==> config.mk <==
export PLATFORM = ihp-sg13g2
export DESIGN_NAME = apuf_eval_ctrl
export DESIGN_NICKNAME = d
export VERILOG_FILES = /design/src/rtl/apuf_eval_ctrl.sv
export SDC_FILE = /design/constraint.sdc
export NUM_CORES = 1
export LEC_CHECK = 0
export ABC_AREA = 1
export BUFFER_PORTS_ARGS = -buffer_cell sg13g2_buf_2
export CAP_MARGIN = 20
export CORE_MARGIN = 25
export CORE_UTILIZATION = 30
export DETAILED_ROUTE_END_ITERATION = 8
export REMOVE_ABC_BUFFERS = 1
export SYNTH_ARGS = -nofsm -noshare
export SYNTH_HDL_FRONTEND = slang
export SYNTH_SLANG_ARGS = --single-unit
==> constraint.sdc <==
create_clock -name clk -period 3.3 [get_ports clk]
set_clock_uncertainty 0.05 [all_clocks]
set_input_delay 0.825 -clock clk [delete_from_list [all_inputs] [get_ports clk]]
set_output_delay 0.825 -clock clk [all_outputs]
set_load 0.02 [all_outputs]
==> src/rtl/apuf_eval_ctrl.sv <==
// Arbiter-PUF evaluation controller: holds the challenge, fires the trigger NREP
// times with settle gaps, and majority-votes the sampled responses.
module apuf_eval_ctrl #(
  parameter int NCHAL   = 128,
  parameter int NREP    = 5,
  parameter int SETTLE  = 16,
  parameter int TIMEOUT = 1024,
  localparam int NWORDS = NCHAL / 64,
  localparam int WID    = (NWORDS > 1) ? $clog2(NWORDS) : 1
) (
  input  logic             clk,
  input  logic             rst,
  input  logic             chal_en,
  input  logic             wr_en,
  input  logic [WID-1:0]   word_id,
  input  logic [63:0]      data_in,
  input  logic             start,
  output logic [NCHAL-1:0] cT,
  output logic             tig,
  input  logic             resp_ready,
  input  logic             resp_bit,
  output logic             busy,
  output logic             done,
  output logic             resp_major,
  output logic [3:0]       ones_cnt,
  output logic             timeout_err
);

  localparam int TW = $clog2(TIMEOUT + 1);

  typedef enum logic [2:0] {IDLE, ARM, FIRE, GAP, FIN} state_t;

  state_t           state, nextState;
  logic [7:0]       settleCnt;
  logic [TW-1:0]    waitCnt;
  logic [3:0]       repCnt;
  logic [3:0]       onesAcc;
  logic [NCHAL-1:0] chal;
  logic             settleDone;
  logic             timeoutHit;

  function automatic logic majority(input logic [3:0] ones);
    return int'(ones) > (NREP / 2);
  endfunction

  always_comb begin
    nextState  = state;
    settleDone = (settleCnt == 8'(SETTLE - 1));
    timeoutHit = !resp_ready && (waitCnt == TW'(TIMEOUT - 1));
    case (state)
      IDLE: if (start && chal_en) nextState = ARM;
      ARM:  if (settleDone) nextState = FIRE;
      FIRE: begin
        if (resp_ready)      nextState = GAP;
        else if (timeoutHit) nextState = FIN;
      end
      GAP:  if (settleDone) nextState = (repCnt < 4'(NREP)) ? ARM : FIN;
      FIN:  nextState = IDLE;
      default: nextState = IDLE;
    endcase
    // Dropping chal_en mid-vote abandons the vote silently.
    if (!chal_en && state != IDLE) nextState = IDLE;
  end

  always_ff @(posedge clk) begin
    if (rst) begin
      state       <= IDLE;
      settleCnt   <= '0;
      waitCnt     <= '0;
      repCnt      <= '0;
      onesAcc     <= '0;
      chal        <= '0;
      resp_major  <= 1'b0;
      ones_cnt    <= '0;
      timeout_err <= 1'b0;
    end else begin
      state <= nextState;

      if ((state == ARM || state == GAP) && nextState == state) settleCnt <= settleCnt + 8'd1;
      else                                                      settleCnt <= '0;

      if (state == FIRE && nextState == FIRE) waitCnt <= waitCnt + TW'(1);
      else                                    waitCnt <= '0;

      if (state == IDLE && nextState == ARM) begin
        repCnt      <= '0;
        onesAcc     <= '0;
        timeout_err <= 1'b0;
      end

      if (state == FIRE && nextState == GAP) begin
        repCnt  <= repCnt + 4'd1;
        onesAcc <= onesAcc + 4'(resp_bit);
      end

      // Results are registered on entry to FIN so they are valid while done is high.
      if (nextState == FIN) begin
        ones_cnt    <= onesAcc;
        resp_major  <= majority(onesAcc);
        timeout_err <= (state == FIRE);
      end

      // The challenge only changes in IDLE, so it is stable for a whole vote.
      if (!chal_en) begin
        chal <= '0;
      end else if (wr_en && state == IDLE) begin
        for (int k = 0; k < NWORDS; k++)
          if (word_id == WID'(k)) chal[64*k +: 64] <= data_in;
      end
    end
  end

  assign cT   = chal;
  assign tig  = (state == FIRE);
  assign busy = (state != IDLE);
  assign done = (state == FIN);

endmodule

==> flow_summary.toml, run 1 <==
[status]
status = "finished with violations"
violations = "fanout limit"

[pwr]
switching_share = 0.167
net-switching-power_uw = 857
pwr-share-seq = 0.541
p_leak_uw = 1.57
p_total_uw = 5150
p_int_uw = 4290
peakVddDrop_mv = 3.22
clockPowerShare = 0.408
power_density_mw_per_mm2 = 295
combPwrFrac = 0.051

[place]
dp.cells = 1105
placed_area_mm2 = 0.0159
place.gp.congestion = 0.554
numPortBuffers = 208
hpwl_um = 24400

[routing]
avgViaCountPerCell = 5.11
drc = 0
wl_per_cell_um = 25.9
route.antenna.remaining_nets = 0
num_vias = 5920
first_iter_violations = 280
dr.pass1.iters = 4
routed_wl_um = 30000

[die]
pin_count = 209
dieArea_mm2 = 0.0653
die_y_um = 255
core_mm2 = 0.0411
rows = 53
initial_core_util = 0.308
n_tap_cell = 0
die_w_um = 255

[clock_network]
insertion_delay_ns = 0.36
ctsResizeCount = 0
cts-root-buf = "buf_8"
clk_pin_slew_ns = 0.03
clkSinkCount = 164
cts-root-to-sink-buffers = 3
cts_setup_buffers = 0
cts_buffers = 49
h-tree-depth = 5
tritoncts = "done"
hold_buffers = 0

[timing]
tightestPinTransition_ns = 0.254
grt_setup_unrepaired = "no"
setup_viol = 0
final.setup.tns_ns = 0
slew-limit-headroom = 0.899
layout_min_cycle_time_ns = 1.91
finalHoldViolCount = 0
fin_hold_ws_ns = 0.252
drv_slew = 0
max_freq_mhz = 524
period_share = 0.578
fanout_violations = 1

[synthesis]
yosysWarnings = 1
synth_xor_area_frac = 0.0160
synthCells = 712
synth_area_mm2 = 0.0127
ys_seq_elements = 164
yosys.area.top_type = "dfrbpq_1"
synth_comb_area_leader = "compound AO/OA/AOI/OAI gates"
synth_cell_types = 24
yosys.area_share.simple = 0.0872
ys_seq_area_frac = 0.634
synth-compound-area-share = 0.196
synth_top_area_frac = 0.634
synthTopCellsByArea = "dfrbpq_1, a21oi_1, o21ai_1"
avgSynthCellArea_um2 = 17.8
synthMuxAreaShare = 0

[worst_setup_path]
rr_startpoint = "settleCnt[0]$_SDFF_PP0_"
crit_type = "flip-flop to output port"
critical_path_required_ns = 2.42
path_cells = "inv_1, nor3_2, buf_2"
path_max_fanout = 6
cp-start-kind = "flip-flop"
cp.arrival_ns = 1.03
cp-end-kind = "output port"
worstPathBufferInverterCount = 2
cpMaxStageDelayCell = "dfrbpq_1"
critical_path.top_delay_family = "buffers and inverters"
max_stage_delay_ns = 0.24
critPathLaunch = "state[1]$_SDFF_PP0_"

[flow_run]
drv_cap = 0

[global_route]
grt_pass1_wl_um = 45100
grt_usage = 0.0609
antenna_found_initial = 0
grt_max_degree = 17
grt_pass1_vias = 6337
grt_remaining_overflow = 0

[layout]
n_antenna_cell = 0
final_area_mm2 = 0.0174
drive_above_1_share = 0.238
final_nets = 1228
area_growth_syn_to_layout_pct = 37.6
final_cells = 1158

[worst_hold_path]
hp-start = "onesAcc[2]$_SDFFE_PP0P_"
hold_path.class = "flip-flop to flip-flop"
[synth_stat cells]
| master | count |
|---|---|
| nand2_1 | 32 |
| tiehi | 1 |
| buf_2 | 3 |
| o21ai_1 | 133 |
| buf_1 | 46 |
| nor2_1 | 13 |
| nand2b_1 | 6 |
| xor2_1 | 5 |
| nor3_1 | 15 |
| nor2b_1 | 16 |
| and2_2 | 1 |
| inv_1 | 86 |
| xnor2_1 | 9 |
| nor2_2 | 7 |
| dfrbpq_1 | 164 |
| nand3b_1 | 2 |
| and2_1 | 1 |
| nand3_1 | 19 |
| nor4_1 | 1 |
| nand4_1 | 2 |
| a21oi_1 | 141 |
| nor3_2 | 3 |
| nand2_2 | 5 |
| and3_1 | 1 |
[path summary, 6_finish.rpt]
kind	endpoint	slack [ns]	cells after the start
hold / removal	onesAcc[2]$_SDFFE_PP0P_	0.25	2
hold reg to reg	onesAcc[2]$_SDFFE_PP0P_	0.25	2
setup / recovery	tig	1.39	3
setup reg to reg	onesAcc[0]$_SDFFE_PP0P_	1.57	12
[cell families (layout without fill, tap and decap cells)]
kind of cell	Yosys count	after routing
xor gates and xnor gates	14	14
and+or+nand+nor	124	124
DFF	164	164
buffers and inverters	135	418
AOI/OAI and AO/OA	274	274
other	1	164
[flip-flops by register name, indices dropped and copies added, names as in the netlist]
register and flops:
resp_major 1, waitCnt 11, repCnt 4, ones_cnt 4, settleCnt 8, timeout_err 1, onesAcc 4, cT 128
state 3
[per-stage QoR]
step                 util  setup WS [ns]
global placement    0.387           1.18
CTS                 0.424           1.39
detailed placement  0.387           1.15
global route        0.424           1.30
finish              0.424           1.39
floorplan               -          -2.04
[layout make-up]
class | count | area, um2
Fill cell | 2531 | 23600
Sequential cell | 164 | 8030
Multi-Input combinational cell | 412 | 3790
Timing Repair Buffer | 279 | 2410
Clock buffer | 49 | 1500
Tie cell | 164 | 1190
Inverter | 86 | 468
Clock inverter | 4 | 21.8
[power by group through the flow]
stage | registers [uW] | logic, uW | clock network (uW)
2_1_floorplan | 2830 | 112 | 0
4_1_cts | 2780 | 262 | 2140
5_1_grt | 2790 | 293 | 2240
3_3_place_gp | 2810 | 259 | 0
3_5_place_dp | 2810 | 261 | 0
6_report | 2780 | 260 | 2100
[layout by cell type (no fill, tap or decap), types with 15 or more instances in the layout]
cell type    n
buf_1       68
nor2b_1     16
inv_1       90
buf_2      211
nand3_1     19
o21ai_1    133
a21oi_1    141
buf_8       33
nor3_1      15
dfrbpq_1   164
buf_16      16
nand2_1     32
tiehi      164
[metal layers]
metal	routed length, um	track usage	vias to the layer above
Metal4	337	0	0
Metal1	-	-	3238
Metal5	0	0	-
Metal2	16800	0.155	2622
Metal3	12800	0.0945	60
[worst reg2reg max path, delay by kind of cell (launching register included)]
family,cells,stage delay [ns]
and+or+nand+nor,8,0.96
AOI/OAI and AO/OA,3,0.26
DFF,1,0.20
buffers and inverters,1,0.13
Power figures use the tool's default switching activity.
==> inputs of run 2 (changes only) <==
--- a/config.mk
+++ b/config.mk
@@ -5,7 +5,7 @@
 export SDC_FILE = /design/constraint.sdc
 export NUM_CORES = 1
 export LEC_CHECK = 0
-export ABC_AREA = 1
+export ABC_AREA = 0
 export BUFFER_PORTS_ARGS = -buffer_cell sg13g2_buf_2
 export CAP_MARGIN = 20
 export CORE_MARGIN = 25
==> constraint.sdc (replaced) <==
create_clock -name clk -period 1.6 [get_ports clk]
set_clock_uncertainty 0.05 [all_clocks]
set_input_delay 0.4 -clock clk [delete_from_list [all_inputs] [get_ports clk]]
set_output_delay 0.4 -clock clk [all_outputs]
set_load 0.02 [all_outputs]
==> flow_summary.toml, run 2 <==
[timing]
slew-limit-headroom = 0.892
drv_slew = 0
finalHoldViolCount = 0
layout_min_cycle_time_ns = 1.47
period_share = 0.920
max_freq_mhz = 679
final.setup.tns_ns = 0
fanout_violations = 1
grt_setup_unrepaired = "no"
setup_viol = 0
tightestPinTransition_ns = 0.271

[layout]
nFillCells = 2735
final_util = 0.411
area_growth_syn_to_layout_pct = 34.7
layout_common_cells = "nand2_1, buf_2, dfrbpq_1, tiehi, a21oi_1"
n_antenna_cell = 0
drive_above_1_share = 0.239
mostFrequentLayoutCell = "nand2_1"
final_cells = 1214
final_nets = 1284
largest_reg_flops = 128

[place]
hpwl_um = 25800
numPortBuffers = 208
dp.cells = 1161
place.gp.congestion = 0.604

[synthesis]
synth_comb_area_leader = "simple AND/OR/NAND/NOR gates"
ys_seq_area_frac = 0.603
synth.most_common_cell = "nand2_1"
synthMuxAreaShare = 0.00272
synth_xor_area_frac = 0.0174
synthTopCellsByArea = "dfrbpq_1, nand2_1, a21oi_1"
synth_commonest_cells = "nand2_1, dfrbpq_1, a21oi_1"
yosysWarnings = 1
synth_flop_cell = "dfrbpq_1"
synth_cell_types = 36
synth-compound-area-share = 0.112
ys_seq_elements = 164
synthCells = 763
yosys.area.top_type = "dfrbpq_1"
synth_top_area_frac = 0.603
avgSynthCellArea_um2 = 17.5
synth_area_mm2 = 0.0133
yosys.area_share.simple = 0.209

[worst_setup_path]
critical_path_required_ns = 1.15
endpoint = "done"
cp-end-kind = "output port"
regToRegSetupSlack_ns = 0.28
cpMaxStageDelayCell = "dfrbpq_1"
cp-start-kind = "flip-flop"
reg2reg_depth = 5
rr_startpoint = "waitCnt[2]$_SDFF_PP0_"
critical_path.top_delay_family = "buffers and inverters"
r2r_end = "ones_cnt[3]$_SDFFE_PP0P_"
critPathLaunch = "state[1]$_SDFF_PP0_"
cp_num_cells = 3
path_cells = "buf_1, nor3_1, buf_2"
max_stage_delay_ns = 0.23
crit_type = "flip-flop to output port"
path_max_fanout = 7
cp.arrival_ns = 1.02
worstPathBufferInverterCount = 2

[clock_network]
insertion_delay_ns = 0.36
cts_setup_buffers = 0
clkSinkCount = 164
cts-root-buf = "buf_8"
h-tree-depth = 5
cts-root-to-sink-buffers = 3
hold_buffers = 0
ctsResizeCount = 0
clk_pin_slew_ns = 0.03
tritoncts = "done"
cts_buffers = 49

[status]
violations = "fanout limit"
status = "finished with violations"

[pwr]
power_density_mw_per_mm2 = 583
combPwrFrac = 0.046
clockPowerShare = 0.413
net-switching-power_uw = 1690
p_leak_uw = 1.70
peakVddDrop_mv = 18.8
switching_share = 0.161
pwr-share-seq = 0.541
p_int_uw = 8770
p_total_uw = 10500

[die]
die_w_um = 261
initial_core_util = 0.305
n_tap_cell = 0
dieArea_mm2 = 0.0680
core_mm2 = 0.0437
die_y_um = 261
rows = 55
pin_count = 209

[routing]
wl_per_cell_um = 26.5
dr.pass1.iters = 4
avgViaCountPerCell = 5.10
first_iter_violations = 245
drc = 0
num_vias = 6193
route.antenna.remaining_nets = 0
routed_wl_um = 32100

[global_route]
grt_remaining_overflow = 0
grt_pass1_wl_um = 47900
grt_max_degree = 17
antenna_found_initial = 0
grt_usage = 0.0620
grt_pass1_vias = 6584

[worst_hold_path]
hold_path.class = "input pin to flip-flop"
hp-start = "data_in[10]"

[flow_run]
drv_cap = 0
## run 2: cell count changes after synthesis, sizes merged, moves of 10 or more
cell,change
nand2,+230
o21ai,-118
inv,-79
nor3,-13
nor2b,-10
## run 2: kinds of logic after synthesis
kind of cell	count (synthesis)
xor+xnor	16
simple gates	355
compound gates	161
buf+inv	64
mux	2
flops	164
other cells	1
## run 2: power groups by stage
stage	registers [uW]	clock network, uW	logic [uW]
floorplan	5740	0	184
global placement	5710	0	473
detailed placement	5710	0	476
CTS	5660	4410	478
global route	5660	4610	534
finish	5660	4320	476
## run 2: worst min-delay path: cells and delay by family
family | cells | cell delay [ns]
AO/OA/AOI/OAI | 1 | 0.05
buffers and inverters | 1 | 0.06
AND/OR/NAND/NOR | 1 | 0.03
## run 2: worst min path at each step
| stage | to | slack, ns | cells past startpoint |
|---|---|---|---|
| global placement | waitCnt[10]$_SDFF_PP0_ | 0.22 | 2 |
| finish | cT[10]$_SDFFE_PP0P_ | 0.16 | 3 |
| detailed placement | waitCnt[10]$_SDFF_PP0_ | 0.23 | 2 |
| global route | cT[94]$_SDFFE_PP0P_ | 0.13 | 3 |
| floorplan | waitCnt[10]$_SDFF_PP0_ | 0.21 | 2 |
| CTS | cT[118]$_SDFFE_PP0P_ | 0.13 | 3 |
## run 2: cell type report
cell class / instances / area [um2] / area share
Sequential cell: 164 / 8030 / 0.448
Multi-Input combinational cell: 534 / 4540 / 0.253
Timing Repair Buffer: 292 / 2620 / 0.146
Clock buffer: 49 / 1500 / 0.0838
Tie cell: 164 / 1190 / 0.0663
Inverter: 7 / 39.9 / 0.00222
Clock inverter: 4 / 21.8 / 0.00121
## run 2: through the flow
stage | hold slack, ns | setup slack [ns] | instance area, um2
6_report | 0.161 | 0.128 | 18000
5_1_grt | 0.130 | 0.0504 | 18000
4_1_cts | 0.131 | 0.104 | 18000
3_5_place_dp | 0.231 | 0.188 | 16400
3_3_place_gp | 0.225 | 0.203 | 16400
2_1_floorplan | 0.212 | -0.791 | 13800
## run 2: per-layer routing
layer	GRT usage	vias up	wire, um
Metal4	0	0	239
Metal3	0.110	50	15700
Metal1	-	3366	-
Metal5	0	-	0
Metal2	0.141	2777	16100
==> inputs of run 3 (changes only) <==
--- a/config.mk
+++ b/config.mk
@@ -9,8 +9,9 @@
 export BUFFER_PORTS_ARGS = -buffer_cell sg13g2_buf_2
 export CAP_MARGIN = 20
 export CORE_MARGIN = 25
-export CORE_UTILIZATION = 30
+export CORE_UTILIZATION = 48
 export DETAILED_ROUTE_END_ITERATION = 8
+export PLACE_DENSITY = 0.78
 export REMOVE_ABC_BUFFERS = 1
 export SYNTH_ARGS = -nofsm -noshare
 export SYNTH_HDL_FRONTEND = slang
==> flow_summary.toml, run 3 (synthesis results as in run 2) <==
[status]
status = "finished with violations"
violations = "fanout limit"

[global_route]
grt_max_degree = 17
grt_pass1_wl_um = 47800
grt_remaining_overflow = 0
grt_pass1_vias = 6578
antenna_found_initial = 0
grt_usage = 0.0885

[routing]
drc = 0
avgViaCountPerCell = 5.26
wl_per_cell_um = 26.2
num_vias = 6389
route.antenna.remaining_nets = 0
dr.pass1.iters = 5
routed_wl_um = 31800
routed.top_layer = "Metal5"
metal3_length_um = 14100
first_iter_violations = 404
wl_metal2_um = 17000
wl_metal4_um = 617

[layout]
final_cells = 1214
final_nets = 1284
area_growth_syn_to_layout_pct = 34.4
layout_common_cells = "nand2_1, buf_2, dfrbpq_1, tiehi, a21oi_1"
largest_reg_flops = 128
drive_above_1_share = 0.241
mostFrequentLayoutCell = "nand2_1"
n_antenna_cell = 0

[die]
n_tap_cell = 0
core_mm2 = 0.0270
rows = 43
die_y_um = 217
dieArea_mm2 = 0.0469
initial_core_util = 0.494
pin_count = 209
die_w_um = 217

[pwr]
clockPowerShare = 0.414
p_int_uw = 8770
p_leak_uw = 0.682
net-switching-power_uw = 1700
pwr-share-seq = 0.541
switching_share = 0.162
p_total_uw = 10500
peakVddDrop_mv = 14.4
combPwrFrac = 0.045
power_density_mw_per_mm2 = 584

[timing]
worst_slack_ns = 0.0921
final.setup.tns_ns = 0
period_share = 0.942
setup_viol = 0
finalHoldViolCount = 0
fin_hold_ws_ns = 0.122
drv_slew = 0
layout_min_cycle_time_ns = 1.51
slew-limit-headroom = 0.900
tightestPinTransition_ns = 0.250
max_freq_mhz = 663
fanout_violations = 1
grt_setup_unrepaired = "no"

[clock_network]
hold_buffers = 0
tritoncts = "done"
cts_buffers = 49
insertion_delay_ns = 0.39
cts-root-buf = "buf_8"
h-tree-depth = 5
cts-root-to-sink-buffers = 3
clk_pin_slew_ns = 0.03
clkSinkCount = 164

[worst_setup_path]
rr_startpoint = "state[1]$_SDFF_PP0_"
r2r_end = "cT[9]$_SDFFE_PP0P_"
critical_path_required_ns = 1.15
regToRegSetupSlack_ns = 0.22
cp.arrival_ns = 1.06
path_max_fanout = 7
crit_type = "flip-flop to output port"
critPathLaunch = "state[1]$_SDFF_PP0_"
cp-start-kind = "flip-flop"
reg2reg_depth = 7
cp-end-kind = "output port"

[worst_hold_path]
hold-path-endpoint = "state[2]$_SDFF_PP0_"
hold_path_depth = 2
hp-start = "rst"
hold_path.class = "input pin to flip-flop"

[place]
place.gp.congestion = 0.584
hpwl_um = 25300
numPortBuffers = 208
pre_cts_slack_ns = 0.187
dp.cells = 1159

[flow_run]
drv_cap = 0
[run 3: cell types whose count changed in the layout (fill, tap and decap cells not counted)]
| cell | delta |
|---|---|
| buf_1 | -3 |
| buf_2 | +5 |
| buf_8 | -3 |
| buf_4 | +1 |
[run 3: critical path: stages (launching register included)]
cell      delay (ns)
dfrbpq_1        0.25
buf_1           0.15
nor3_1          0.14
buf_2           0.14
[run 3: what timing repair did]
item	CTS	global route
setup buffers	0	2
setup endpoints to repair	0	4
gates resized for setup	0	2
hold endpoints to repair	0	0
[run 3: cell type report]
type | instances | area (um2)
Sequential cell | 164 | 8030
Multi-Input combinational cell | 534 | 4540
Timing Repair Buffer | 292 | 2590
Inverter | 7 | 39.9
Fill cell | 1310 | 9080
Tie cell | 164 | 1190
Clock inverter | 4 | 21.8
Clock buffer | 49 | 1500
[run 3: metrics by stage]
stage,util,area [um2]
3_3_place_gp,0.606,16400
3_5_place_dp,0.606,16400
4_1_cts,0.663,17900
2_1_floorplan,-,13800
5_1_grt,0.664,17900
6_report,0.664,17900
[run 3: power by group through the flow]
stage          clock [uW]  combinational [uW]  sequential (uW)
6_report             4330                 472             5660
5_1_grt              4570                 520             5660
4_1_cts              4370                 460             5660
3_5_place_dp            0                 456             5710
3_3_place_gp            0                 447             5710
2_1_floorplan           0                 184             5740
[run 3: worst max-delay path by stage]
stage	to	slack, ns	cells past startpoint
2_1_floorplan	cT[0]$_SDFFE_PP0P_	-0.79	2
3_3_place_gp	cT[86]$_SDFFE_PP0P_	0.23	6
3_5_place_dp	cT[111]$_SDFFE_PP0P_	0.19	6
4_1_cts	done	0.10	3
5_1_grt	done	0.006	3
6_report	done	0.09	3
[run 3: per-layer routing]
layer | up-vias | GRT usage
Metal1 | 3360 | -
Metal3 | 107 | 0.142
Metal2 | 2916 | 0.216
Metal5 | - | 0
Metal4 | 6 | 0.00331
